==> src/rtl/addsub_seq_ctrl.sv <==
// Multi-precision add/subtract sequencer: one (SIZE+1)-bit slice reused over WORDS cycles.
// Optional signed-overflow flag is built when OVERFLOW_DETECT_EN is defined.

module RippleCarryAddSub #(
  parameter int SIZE = 15
) (
  input  logic [SIZE:0] a,
  input  logic [SIZE:0] b,
  input  logic          c_in,
  output logic [SIZE:0] s,
  output logic          c_out
);

  logic [SIZE:0] bx;
  logic          cy;

  // The slice inverts b whenever c_in is set; callers must pre-compensate.
  always_comb begin
    bx = b ^ {(SIZE+1){c_in}};
    s  = '0;
    cy = c_in;
    for (int i = 0; i <= SIZE; i++) begin
      s[i] = a[i] ^ bx[i] ^ cy;
      cy   = (a[i] & bx[i]) | (cy & (a[i] ^ bx[i]));
    end
    c_out = cy;
  end

endmodule

module addsub_seq_ctrl #(
  parameter int SIZE  = 15,
  parameter int WORDS = 4
) (
  input  logic                        clk,
  input  logic                        rst_n,
  input  logic                        in_valid,
  output logic                        in_ready,
  input  logic                        sub,
  input  logic [WORDS*(SIZE+1)-1:0]   a,
  input  logic [WORDS*(SIZE+1)-1:0]   b,
  output logic                        out_valid,
  input  logic                        out_ready,
  output logic [WORDS*(SIZE+1)-1:0]   s,
  output logic                        c_out,
  output logic                        ovf
);

  localparam int SW    = SIZE + 1;
  localparam int W     = WORDS * SW;
  localparam int IDX_W = (WORDS > 1) ? $clog2(WORDS) : 1;
  localparam logic [IDX_W-1:0] LAST = IDX_W'(WORDS - 1);

  typedef enum logic [1:0] {IDLE, RUN, DONE} state_t;

  state_t           state, state_next;
  logic             accept, step, last;
  logic [W-1:0]     a_reg, b_reg;
  logic             sub_reg;
  logic [IDX_W-1:0] idx;
  logic             carry;
  logic [SW-1:0]    a_slice, b_slice, slice_b, slice_s;
  logic             slice_cout;

  always_ff @(posedge clk or negedge rst_n) begin
    if (!rst_n) state <= IDLE;
    else        state <= state_next;
  end

  always_comb begin
    state_next = state;
    accept     = 1'b0;
    step       = 1'b0;
    last       = (idx == LAST);
    case (state)
      IDLE: if (in_valid) begin
        accept     = 1'b1;
        state_next = RUN;
      end
      RUN: begin
        step = 1'b1;
        if (last) state_next = DONE;
      end
      DONE: if (out_ready) state_next = IDLE;
      default: state_next = IDLE;
    endcase
  end

  assign in_ready  = (state == IDLE);
  assign out_valid = (state == DONE);
  assign c_out     = carry;

  always_comb begin
    a_slice = '0;
    b_slice = '0;
    for (int k = 0; k < WORDS; k++) begin
      if (idx == IDX_W'(k)) begin
        a_slice = a_reg[k*SW +: SW];
        b_slice = b_reg[k*SW +: SW];
      end
    end
  end

  // Pre-invert by carry so the slice's own inversion nets out to b XOR sub.
  assign slice_b = b_slice ^ {SW{sub_reg ^ carry}};

  RippleCarryAddSub #(.SIZE(SIZE)) u_slice (
    .a     (a_slice),
    .b     (slice_b),
    .c_in  (carry),
    .s     (slice_s),
    .c_out (slice_cout)
  );

  always_ff @(posedge clk or negedge rst_n) begin
    if (!rst_n) begin
      a_reg   <= '0;
      b_reg   <= '0;
      sub_reg <= 1'b0;
      idx     <= '0;
      carry   <= 1'b0;
      s       <= '0;
    end else if (accept) begin
      a_reg   <= a;
      b_reg   <= b;
      sub_reg <= sub;
      idx     <= '0;
      carry   <= sub;
    end else if (step) begin
      carry <= slice_cout;
      for (int k = 0; k < WORDS; k++) begin
        if (idx == IDX_W'(k)) s[k*SW +: SW] <= slice_s;
      end
      if (!last) idx <= idx + 1'b1;
    end
  end

`ifdef OVERFLOW_DETECT_EN
  logic ovf_reg;

  // Overflow when operands agree in sign but the result's sign differs.
  always_ff @(posedge clk or negedge rst_n) begin
    if (!rst_n)
      ovf_reg <= 1'b0;
    else if (accept)
      ovf_reg <= 1'b0;
    else if (step && last)
      ovf_reg <= (a_reg[W-1] == (b_reg[W-1] ^ sub_reg)) && (slice_s[SIZE] != a_reg[W-1]);
  end

  assign ovf = ovf_reg;
`else
  assign ovf = 1'b0;
`endif

endmodule

==> config.mk <==
export PLATFORM = ihp-sg13g2
export DESIGN_NAME = addsub_seq_ctrl
export DESIGN_NICKNAME = d
export VERILOG_FILES = /design/src/rtl/addsub_seq_ctrl.sv
export SDC_FILE = /design/constraint.sdc
export NUM_CORES = 1
export LEC_CHECK = 0
export BUFFER_PORTS_ARGS = -buffer_cell sg13g2_buf_4
export CAP_MARGIN = 5
export CELL_PAD_IN_SITES_DETAIL_PLACEMENT = 1
export CELL_PAD_IN_SITES_GLOBAL_PLACEMENT = 2
export CORE_UTILIZATION = 39
export DETAILED_ROUTE_END_ITERATION = 10
export PLACE_DENSITY_LB_ADDON = 0.25
export SETUP_SLACK_MARGIN = 0.5
export SLEW_MARGIN = 30
export SYNTH_ARGS = -nofsm -noshare
export SYNTH_HDL_FRONTEND = slang
export SYNTH_SLANG_ARGS = --single-unit
export TNS_END_PERCENT = 10
==> constraint.sdc <==
create_clock -name clk -period 2.67 [get_ports clk]
set_input_delay 0.267 -clock clk [delete_from_list [all_inputs] [get_ports clk]]
set_output_delay 0.267 -clock clk [all_outputs]
set_load 0.03 [all_outputs]
### Yosys cells after proc, flatten, opt, wreduce, memory -nomap -nowiden

Index checks and enable logic that the tools add are counted.

* add/subtract/negate cells: 1
* equal/unequal tests: 9
* mux-type cells: 20
* bitwise logic cells: 84
* reductions and logical operators: 9

Operators by type and width (number)
* 2-to-1 mux 16 bit: 8
* bitwise XOR 1 bit: 33
* AND 1 bit: 32
* bitwise XOR 16 bit: 2
* bitwise OR 1 bit: 16
* AND reduction 3 bit: 5
* 2-to-1 mux 2 bit: 6
* equality test 2 bit (second input constant): 3
* != test 2 bit (second input constant): 3
* one-hot mux 2 bit (3 select lines): 1
* 2-to-1 mux 1 bit: 5
* equality test 2 x 1 -> 1 bit (second input constant): 2
* zero test 2 bit: 2
* adder 2 x 1 -> 2 bit (second input constant): 1
* != test 2 x 1 -> 1 bit (second input constant): 1
* AND reduction 2 bit: 1
* nonzero test 2 bit: 1
* inverter 1 bit: 1

* register bits: 198
* output and inout port bits: 68

### Depth between registers and ports, before layout

Gate-level depths: netlist (run 1).

* word-level depth: 42
* mapped depth: 15
* mapped depth without buffers: 9

### Modules after synthesis

Synthesis (run 1) repeated with hierarchy kept, for this count alone.

* cells, all modules: 737
* area, all modules: 18172.7 µm²

By module, submodules not included
* addsub_seq_ctrl: instances 1, cells an instance 506, area an instance 15634.7 µm², sequential area each 9699.8 µm²
* RippleCarryAddSub: instances 1, cells an instance 231, area an instance 2538.0 µm², sequential area each 0.0 µm²

### Least setup slack after synthesis (run 1)

Ideal clock, no wire load.

* kind: reg-to-reg
* from: reg idx[0]
* to: reg s[25]
* library setup time: 0.128 ns
* arrival: 1.769 ns
* data required time: 2.542 ns
* setup slack: 0.773 ns
* stages on the path, launching flop included: 14
* cells stage by stage: dfrbpq_1 -> buf_16 -> buf_16 -> mux4_1 -> xnor2_1 -> nor2b_1 -> a21oi_1 -> a221oi_1 -> buf_2 -> buf_2 -> a21o_1 -> nand4_1 -> nor4_2 -> o21ai_1

* word-level cells in the longest chain between the ends: 27
* elaborated cells between the ends (all ways): 53

Ends and longest elaborated chain
* start: declaration: line 60 `logic [IDX_W-1:0] idx;`
* start signal: assignment: line 134 `if (!last) idx <= idx + 1'b1;`
* zero test 2 bit: line 97 `if (idx == IDX_W'(k)) begin`
* 2-to-1 mux 16 bit (4 in series): line 97
* bitwise XOR 16 bit: line 105 `assign slice_b = b_slice ^ {SW{sub_reg ^ carry}};`
* bitwise XOR 16 bit: line 19 `bx = b ^ {(SIZE+1){c_in}};`
* bitwise XOR 1 bit: line 24 `cy = (a[i] & bx[i]) | (cy & (a[i] ^ bx[i]));`
* AND 1 bit: line 24
* bitwise OR 1 bit: line 24
* AND 1 bit: line 24
* [8 not listed]
* bitwise OR 1 bit: line 24
* AND 1 bit: line 24
* bitwise OR 1 bit: line 24
* AND 1 bit: line 24
* bitwise OR 1 bit: line 24
* AND 1 bit: line 24
* bitwise OR 1 bit: line 24
* bitwise XOR 1 bit: line 23 `s[i] = a[i] ^ bx[i] ^ cy;`
* end signal: indexed assignment: line 132 `if (idx == IDX_W'(k)) s[k*SW +: SW] <= slice_s;`
* end: declaration: line 44 `output logic [WORDS*(SIZE+1)-1:0] s,`

Several ways; a longest one is shown, not always the timed one.
A chain may end at the register's enable or synchronous reset.

### Worst setup path in the final report (run 1)

* from: reg idx[0]
* to: reg s[59]

* word-level cells in the longest chain between the ends: 31
* elaborated cells between the ends (all ways): 61

Ends and longest elaborated chain (line)
* zero test 2 bit: 97
* 2-to-1 mux 16 bit (4 in series): 97
* bitwise XOR 16 bit: 105
* bitwise XOR 16 bit: 19
* bitwise XOR 1 bit: 24
* AND 1 bit: 24
* bitwise OR 1 bit: 24
* AND 1 bit: 24
* [12 not listed]
* bitwise OR 1 bit: 24
* AND 1 bit: 24
* bitwise OR 1 bit: 24
* AND 1 bit: 24
* bitwise OR 1 bit: 24
* AND 1 bit: 24
* bitwise OR 1 bit: 24
* bitwise XOR 1 bit: 23

Several ways; a longest one is shown, not always the timed one.

==> impl_metrics.env, run 1 <==
export IMPL_setup_viol=0
export IMPL_crit_arrival_ns=2.45
export IMPL_synth_top_flop_cell="dfrbpq_1"
export IMPL_grt_overflow=0
export IMPL_status="finished with violations"
export IMPL_crit_type="flip-flop to flip-flop"
export IMPL_core_um2=45500
export IMPL_routed_wl_um=41900
export IMPL_grt_pass1_wl_um=62100
export IMPL_crit_top_cell="buf_2"
export IMPL_antenna_found_initial=0
export IMPL_pre_cts_ws_ns=0.201
export IMPL_endpoint_kind="flip-flop"
export IMPL_syn_inst=869
export IMPL_final_cell_mix="buf_4, dfrbpq_1, mux2_1"
export IMPL_max_cap_violations=0
export IMPL_hold_viol_final=0
export IMPL_crit_path_max_fanout=8
export IMPL_clock_sinks=198
export IMPL_ant_nets=0
export IMPL_hp_class="primary input to flip-flop"
export IMPL_port_buffers=199
export IMPL_yosys_area_top_type_share_pct=53.5
export IMPL_tns_ns=0
export IMPL_vias=7648
export IMPL_crit_chain="buf_16, buf_8, mux4_1, xnor2_1, buf_2, nand2b_1, o21ai_1, a221oi_1, buf_2, buf_2, buf_2, a221oi_1, nor4_2, nand4_1, nand3_1"
export IMPL_layout_commonest_cell="buf_4"
export IMPL_viasPerCell=6.25
export IMPL_worst_pin_slew_ns=0.616
export IMPL_fillers=2824
export IMPL_hold_buffers=0
export IMPL_tap_cells=0
export IMPL_final_layout_size_suffix_gt1_share_pct=25.4
export IMPL_skew_ns=0.00648
export IMPL_min_period_ns=2.20
export IMPL_synth_area_leaders="dfrbpq_1, mux2_1, mux4_1"
export IMPL_die_w_um=251
export IMPL_syn_nets=1002
export IMPL_timing_fmax_ghz=0.455
export IMPL_yosysTopAreaCell="dfrbpq_1"
export IMPL_hold_ws_ns=0.0621
export IMPL_area_growth_pct=29.1
export IMPL_cts_made_buffers=49
export IMPL_violations="fanout limit"
export IMPL_wl_per_cell_um=34.3
export IMPL_drv_slew=0
export IMPL_die_y_um=251
export IMPL_clk_pin_slew_ns=0.03
export IMPL_drc=0
export IMPL_drt_pass1_iter_count=4
export IMPL_yosysWarningCount=1
export IMPL_drv_fanout=1
export IMPL_finalCoreUtilization_pct=51.4
export IMPL_htree_levels=5
export IMPL_rsz0062_at_grt="true"
export IMPL_fin_crit_sh_pct=82.4
export IMPL_crit_required_ns=2.92
export IMPL_yosysUniqueCellTypes=37
export IMPL_die_area_um2=62800
export IMPL_ys_ff_latch=198
export IMPL_critPathLaunchType="flip-flop"
export IMPL_ios=201
export IMPL_max_slew_margin_pct=75.4
export IMPL_synthesis_area_um2=18100
export IMPL_cpMaxStageDelayCell="mux4_1"
export IMPL_num_antenna_cells=0
export IMPL_cts_tree="done"
export IMPL_hpwlAfterDp_um=32600
export IMPL_clk_latency_ns=0.37
export IMPL_root_buffer="buf_8"
export IMPL_grt_start_max_net_pins=17
export IMPL_grt_pass1_vias=8485
export IMPL_nets=1353
export IMPL_fin_ws_ns=0.471
export IMPL_globalplace_congestion=0.548
export IMPL_seq_area_frac_synth_pct=53.5
export IMPL_initial_core_util_pct=39.8
export IMPL_rows=56
export IMPL_avgSynthCellArea_um2=20.9
export IMPL_dr_first_iter_drc_count=298
export IMPL_clk_path_buf_depth=3
export IMPL_grt_usage_pct=8.70
export IMPL_critical_path_max_stage_delay_ns=0.27
[per-layer routing]
layer | wire (um) | global-route usage (%)
Metal4 | 360 | 0
Metal3 | 21000 | 15.9
Metal5 | 0 | 0
Metal2 | 20600 | 19.2
[path summary, 6_finish.rpt]
kind                               startpoint               endpoint  slack, ns  cells after the start
setup / recovery           idx[0]$_DFFE_PN0P_      s[59]$_DFFE_PN0P_       0.47                     15
hold / removal                            sub    sub_reg$_DFFE_PN0P_       0.06                      3
setup reg to reg           idx[0]$_DFFE_PN0P_      s[59]$_DFFE_PN0P_       0.47                     15
hold reg to reg             s[35]$_DFFE_PN0P_      s[35]$_DFFE_PN0P_       0.28                      2
max in group asynchronous               rst_n  a_reg[21]$_DFFE_PN0P_       1.76                      4
min in group asynchronous               rst_n       s[6]$_DFFE_PN0P_       0.28                      2
[cells in the mapped netlist (2+ instances only)]
| master | number |
|---|---|
| a21o_1 | 7 |
| nand3b_1 | 4 |
| nand2_1 | 90 |
| nor2b_1 | 14 |
| a21oi_1 | 23 |
| and4_1 | 3 |
| buf_1 | 47 |
| and3_1 | 4 |
| mux2_1 | 134 |
| nor4_2 | 2 |
| or4_1 | 9 |
| nor2_1 | 46 |
| nand2b_1 | 19 |
| o21ai_1 | 79 |
| buf_2 | 10 |
| xnor2_1 | 27 |
| or2_1 | 6 |
| nand4_1 | 14 |
| nor3_1 | 12 |
| buf_16 | 2 |
| buf_4 | 2 |
| mux4_1 | 32 |
| inv_1 | 13 |
| a21oi_2 | 3 |
| buf_8 | 4 |
| a221oi_1 | 9 |
| a22oi_1 | 7 |
| or3_1 | 3 |
| and2_1 | 9 |
| dfrbpq_1 | 198 |
| nand3_1 | 28 |
| xor2_1 | 4 |
[worst max-delay path, delay by kind of cell (launching register included)]
kind	cells	cell delay, ns
muxes	1	0.27
and+or+nand+nor	4	0.52
xor gates and xnor gates	1	0.13
DFF	1	0.24
AOI/OAI and AO/OA	3	0.30
buffers and inverters	6	0.61
[area by class of cell]
cell class	instances	area [um2]	share of cell area, %
Inverter	14	78.0	0.333
Timing Repair Buffer	365	4340	18.5
Clock buffer	49	1500	6.42
Tie cell	1	7.26	0.0310
Multi-Input combinational cell	591	7750	33.1
Clock inverter	6	32.7	0.139
Sequential cell	198	9700	41.4
[through the flow]
step,area (um2),instances
finish,23400,1224
global route,23400,1224
CTS,23100,1192
detailed placement,21200,1108
global placement,21200,1108
floorplan,18100,869
[kinds of logic after synthesis]
family | count (synthesis) | share of synthesized area [%]
AND/OR/NAND/NOR | 265 | 12.8
flip-flops | 198 | 53.5
multiplexers | 166 | 20.1
AO/OA/AOI/OAI | 129 | 7.05
buffers and inverters | 79 | 3.99
XOR/XNOR | 31 | 2.48
other | 1 | 0.0400
[repair_timing]
item	4_1_cts	5_1_grt
setup buffers	29	32
endpoints found under the setup margin	48	45
gates resized for setup	24	22
pin swaps	14	29
endpoints found under the hold margin	0	0
Power of run 1 is left out: the tool's default activity adds up to more than one toggle a clock period on the data nets, which glitch-free logic cannot reach.
==> run 2: changes to the inputs <==
--- a/config.mk
+++ b/config.mk
@@ -9,7 +9,7 @@
 export CAP_MARGIN = 5
 export CELL_PAD_IN_SITES_DETAIL_PLACEMENT = 1
 export CELL_PAD_IN_SITES_GLOBAL_PLACEMENT = 2
-export CORE_UTILIZATION = 39
+export CORE_UTILIZATION = 35
 export DETAILED_ROUTE_END_ITERATION = 10
 export PLACE_DENSITY_LB_ADDON = 0.25
 export SETUP_SLACK_MARGIN = 0.5
==> constraint.sdc (replaced) <==
create_clock -name clk -period 2 [get_ports clk]
set_input_delay 0.2 -clock clk [delete_from_list [all_inputs] [get_ports clk]]
set_output_delay 0.2 -clock clk [all_outputs]
set_load 0.03 [all_outputs]
==> impl_metrics.env, run 2 (synthesis gave the netlist of run 1 again) <==
export IMPL_status="finished with violations"
export IMPL_routed_wl_um=44600
export IMPL_dr_first_iter_drc_count=289
export IMPL_die_y_um=263
export IMPL_wl_metal2_um=23000
export IMPL_final_cell_mix="buf_4, dfrbpq_1, buf_1"
export IMPL_port_buffers=199
export IMPL_clk_pin_slew_ns=0.03
export IMPL_crit_type="flip-flop to flip-flop"
export IMPL_worst_pin_slew_ns=0.404
export IMPL_cpMaxStageDelayCell="mux4_1"
export IMPL_worst_r2r_setup_slack_ns=-0.08
export IMPL_hold_viol_final=0
export IMPL_grt_pass1_wl_um=65600
export IMPL_timing_fmax_ghz=0.482
export IMPL_viasPerCell=5.87
export IMPL_clk_latency_ns=0.37
export IMPL_ff2ff_path_depth=13
export IMPL_reg2reg_to="s[30]$_DFFE_PN0P_"
export IMPL_drv_slew=0
export IMPL_ios=201
export IMPL_max_slew_margin_pct=83.9
export IMPL_antenna_found_initial=0
export IMPL_crit_required_ns=2.24
export IMPL_r2r_start="idx[0]$_DFFE_PN0P_"
export IMPL_fin_ws_ns=-0.0756
export IMPL_route_metal3_wl_um=21300
export IMPL_min_period_ns=2.08
export IMPL_critical_path_top_delay_family="simple AND/OR/NAND/NOR gates"
export IMPL_htree_levels=5
export IMPL_globalplace_congestion=0.556
export IMPL_setup_viol=26
export IMPL_rsz0062_at_grt="true"
export IMPL_min_to="b_reg[16]$_DFFE_PN0P_"
export IMPL_hpwlAfterDp_um=33200
export IMPL_cts_tree="done"
export IMPL_path_buf_inv=4
export IMPL_crit_path_max_fanout=8
export IMPL_final_layout_size_suffix_gt1_share_pct=24.0
export IMPL_cts_made_buffers=49
export IMPL_clk_path_buf_depth=3
export IMPL_grt_start_max_net_pins=17
export IMPL_endpoint_kind="flip-flop"
export IMPL_die_w_um=263
export IMPL_ant_nets=0
export IMPL_drt_pass1_iter_count=4
export IMPL_num_antenna_cells=0
export IMPL_hold_ws_ns=0.0259
export IMPL_die_area_um2=69000
export IMPL_clock_sinks=198
export IMPL_fin_crit_sh_pct=104
export IMPL_violations="fanout limit, setup timing"
export IMPL_drv_fanout=1
export IMPL_grt_pass1_vias=8952
export IMPL_holdPathStages=2
export IMPL_critPathLaunchType="flip-flop"
export IMPL_vias=8066
export IMPL_crit_arrival_ns=2.32
export IMPL_nets=1504
export IMPL_layout_commonest_cell="buf_4"
export IMPL_rows=59
export IMPL_drc=0
export IMPL_hp_class="primary input to flip-flop"
export IMPL_wl_metal4_um=316
export IMPL_tap_cells=0
export IMPL_crit_chain="buf_8, buf_1, mux4_1, and2_1, nand2_1, a221oi_1, nor3_2, buf_2, and4_1, a21o_2, nand4_1, buf_4, o21ai_1"
export IMPL_grt_overflow=0
export IMPL_worstHoldStart="b[16]"
export IMPL_grt_usage_pct=8.28
export IMPL_max_cap_violations=0
export IMPL_skew_ns=0.00715
export IMPL_root_buffer="buf_8"
export IMPL_core_um2=50600
export IMPL_initial_core_util_pct=35.8
export IMPL_critical_path_max_stage_delay_ns=0.33
export IMPL_wl_per_cell_um=32.5
export IMPL_area_growth_pct=41.4
run 2: worst max path at each step:
stage,from,to,slack (ns),cells past startpoint
after detailed placement,idx[1]$_DFFE_PN0P_,s[30]$_DFFE_PN0P_,-0.18,13
after global placement,idx[0]$_DFFE_PN0P_,s[14]$_DFFE_PN0P_,-0.13,12
after global routing,idx[1]$_DFFE_PN0P_,s[14]$_DFFE_PN0P_,-0.25,14
after CTS,idx[0]$_DFFE_PN0P_,s[30]$_DFFE_PN0P_,-0.11,13
final,idx[0]$_DFFE_PN0P_,s[30]$_DFFE_PN0P_,-0.08,13
after floorplan,idx[0]$_DFFE_PN0P_,s[9]$_DFFE_PN0P_,0.14,13
run 2: repair_timing:
| item | CTS | global route |
|---|---|---|
| gates resized for setup | 13 | 17 |
| hold endpoints to repair | 101 | 11 |
| hold buffers | 101 | 11 |
| endpoints found under the setup margin | 96 | 150 |
| setup buffers | 11 | 5 |
| pin swaps | 23 | 32 |
run 2: per-stage QoR:
step                setup TNS, ns  instances  setup WS, ns  utilization (%)  instance area, um2
finish                     -0.926       1375       -0.0756             50.6               25600
global route                -6.64       1375        -0.248             50.6               25600
CTS                         -1.52       1359        -0.106             50.1               25400
detailed placement          -1.93       1192        -0.177             43.6               22100
global placement            -1.16       1192        -0.131             43.6               22100
floorplan                       0        869         0.139                -               18200
run 2: worst reg2reg max path: cells and delay by family (launching register included):
kind	cells	stage delay (ns)
multiplexers	1	0.33
buffers and inverters	4	0.49
AO/OA/AOI/OAI	3	0.27
AND/OR/NAND/NOR	5	0.63
flip-flops	1	0.22
run 2: cell type report:
| cell class | instances | area, um2 |
|---|---|---|
| Sequential cell | 198 | 9700 |
| Clock buffer | 49 | 1500 |
| Timing Repair Buffer | 516 | 6560 |
| Inverter | 14 | 78.0 |
| Multi-Input combinational cell | 591 | 7750 |
| Tie cell | 1 | 7.26 |
| Clock inverter | 6 | 32.7 |
| Fill cell | 3127 | 25000 |
run 2: routing by layer:
metal	share of wire, %	GRT usage [%]	up-vias
Metal5	0	0	-
Metal4	0.71	0	0
Metal3	48	14.5	49
Metal2	52	18.9	3731
Metal1	-	-	4286
Power of run 2 is left out for the same reason.
==> run 3: changes to the inputs <==
--- a/config.mk
+++ b/config.mk
@@ -10,9 +10,10 @@
 export CELL_PAD_IN_SITES_DETAIL_PLACEMENT = 1
 export CELL_PAD_IN_SITES_GLOBAL_PLACEMENT = 2
 export CORE_UTILIZATION = 35
+export CTS_CLUSTER_SIZE = 5
 export DETAILED_ROUTE_END_ITERATION = 10
 export PLACE_DENSITY_LB_ADDON = 0.25
-export SETUP_SLACK_MARGIN = 0.5
+export SETUP_SLACK_MARGIN = 0.3
 export SLEW_MARGIN = 30
 export SYNTH_ARGS = -nofsm -noshare
 export SYNTH_HDL_FRONTEND = slang
==> constraint.sdc (replaced) <==
create_clock -name clk -period 2 [get_ports clk]
set_input_delay 0 -clock clk [delete_from_list [all_inputs] [get_ports clk]]
set_output_delay 0 -clock clk [all_outputs]
set_load 0.03 [all_outputs]
==> impl_metrics.env, run 3 (synthesis gave the netlist of run 1 again) <==
export IMPL_status="finished with violations"
export IMPL_violations="fanout limit, setup timing"
export IMPL_clk_latency_ns=0.39
export IMPL_grt_usage_pct=8.65
export IMPL_num_antenna_cells=0
export IMPL_worst_pin_slew_ns=0.479
export IMPL_ant_nets=0
export IMPL_routed_wl_um=45500
export IMPL_worst_r2r_setup_slack_ns=-0.18
export IMPL_htree_levels=5
export IMPL_endpoint_kind="flip-flop"
export IMPL_fin_cells=1397
export IMPL_drv_slew=0
export IMPL_crit_type="flip-flop to flip-flop"
export IMPL_crit_top_cell="buf_8"
export IMPL_fin_ws_ns=-0.181
export IMPL_clk_path_buf_depth=3
export IMPL_max_cap_violations=0
export IMPL_grt_pass1_wl_um=68300
export IMPL_die_area_um2=69000
export IMPL_fin_crit_sh_pct=109
export IMPL_viasPerCell=5.89
export IMPL_max_slew_margin_pct=80.9
export IMPL_crit_chain="buf_8, mux4_1, buf_2, or2_1, a21o_1, a22oi_1, o21ai_1, buf_8, nand3_1, buf_4, buf_8, nand4_1, nand4_1, buf_4, buf_2, o21ai_1"
export IMPL_port_buffers=199
export IMPL_critPathLaunchType="flip-flop"
export IMPL_timing_fmax_ghz=0.458
export IMPL_final_cell_mix="buf_4, dfrbpq_1, buf_1"
export IMPL_placedCellCount=1188
export IMPL_vias=8225
export IMPL_hp_class="primary input to flip-flop"
export IMPL_critical_path_top_delay_family="buffers and inverters"
export IMPL_finalCoreUtilization_pct=51.5
export IMPL_antenna_found_initial=0
export IMPL_cts_tree="done"
export IMPL_die_y_um=263
export IMPL_drc=0
export IMPL_drt_pass1_iter_count=4
export IMPL_crit_arrival_ns=2.44
export IMPL_nets=1525
export IMPL_grt_pass1_vias=9149
export IMPL_crit_path_max_fanout=7
export IMPL_tap_cells=0
export IMPL_grt_start_max_net_pins=17
export IMPL_root_buffer="buf_8"
export IMPL_ios=201
export IMPL_hpwlAfterDp_um=33800
export IMPL_layout_commonest_cell="buf_4"
export IMPL_die_w_um=263
export IMPL_clock_sinks=198
export IMPL_dr_first_iter_drc_count=363
export IMPL_rows=59
export IMPL_initial_core_util_pct=35.8
export IMPL_core_um2=50600
export IMPL_globalplace_congestion=0.563
export IMPL_skew_ns=0.0263
export IMPL_cpMaxStageDelayCell="dfrbpq_2"
export IMPL_wl_per_cell_um=32.5
export IMPL_clk_pin_slew_ns=0.03
export IMPL_crit_required_ns=2.26
export IMPL_area_growth_pct=43.8
export IMPL_path_buf_inv=7
export IMPL_grt_overflow=0
export IMPL_hold_viol_final=0
export IMPL_setup_viol=24
export IMPL_critical_path_max_stage_delay_ns=0.22
export IMPL_final_layout_size_suffix_gt1_share_pct=23.5
export IMPL_cts_made_buffers=49
export IMPL_rsz0062_at_grt="true"
export IMPL_drv_fanout=1
export IMPL_min_period_ns=2.18
[run 3: path summary, 6_finish.rpt]
check / from / to / depth (start not counted)
setup / recovery: idx[0]$_DFFE_PN0P_ / s[30]$_DFFE_PN0P_ / 16
hold / removal: a[54] / a_reg[54]$_DFFE_PN0P_ / 3
setup reg to reg: idx[0]$_DFFE_PN0P_ / s[30]$_DFFE_PN0P_ / 16
hold reg to reg: s[41]$_DFFE_PN0P_ / s[41]$_DFFE_PN0P_ / 2
max in group asynchronous: rst_n / b_reg[0]$_DFFE_PN0P_ / 5
min in group asynchronous: rst_n / b_reg[31]$_DFFE_PN0P_ / 3
[run 3: repair_timing]
item / 4_1_cts / 5_1_grt
pin swaps: 52 / 35
setup buffers: 9 / 12
setup endpoints to repair: 57 / 63
hold buffers: 132 / 0
endpoints found under the hold margin: 134 / 0
resized for setup: 20 / 15
[run 3: stage by stage]
step | instance area [um2] | setup TNS [ns] | setup WS, ns | hold slack, ns
floorplan | 18200 | 0 | 0.139 | 0.0956
global placement | 22000 | -0.799 | -0.0771 | 0.178
detailed placement | 22000 | -2.48 | -0.136 | 0.180
CTS | 25900 | -0.772 | -0.0714 | 0.164
global route | 26100 | -4.59 | -0.236 | 0.0937
finish | 26100 | -1.25 | -0.181 | 0.185
[run 3: final cells by class]
class	instances	area, um2
Clock buffer	50	1510
Clock inverter	6	32.7
Fill cell	3131	24600
Inverter	14	78.0
Multi-Input combinational cell	591	7760
Sequential cell	198	9700
Tie cell	1	7.26
Timing Repair Buffer	537	6990
[run 3: worst reg2reg max path, stage delays in order (launching register included)]
cell and delay [ns]:
dfrbpq_2 0.22, buf_8 0.11, mux4_1 0.22, buf_2 0.10, or2_1 0.09, a21o_1 0.10, a22oi_1 0.10, o21ai_1 0.15
buf_8 0.12, nand3_1 0.10, buf_4 0.13, buf_8 0.08, nand4_1 0.04, nand4_1 0.19, buf_4 0.14, buf_2 0.09
o21ai_1 0.08
[run 3: layer usage]
| layer | wire, um | up-vias | global-route usage (%) |
|---|---|---|---|
| Metal4 | 205 | 0 | 0 |
| Metal5 | 0 | - | 0 |
| Metal3 | 21200 | 39 | 14.6 |
| Metal1 | - | 4341 | - |
| Metal2 | 24000 | 3845 | 20.5 |
Power of run 3 is left out for the same reason.
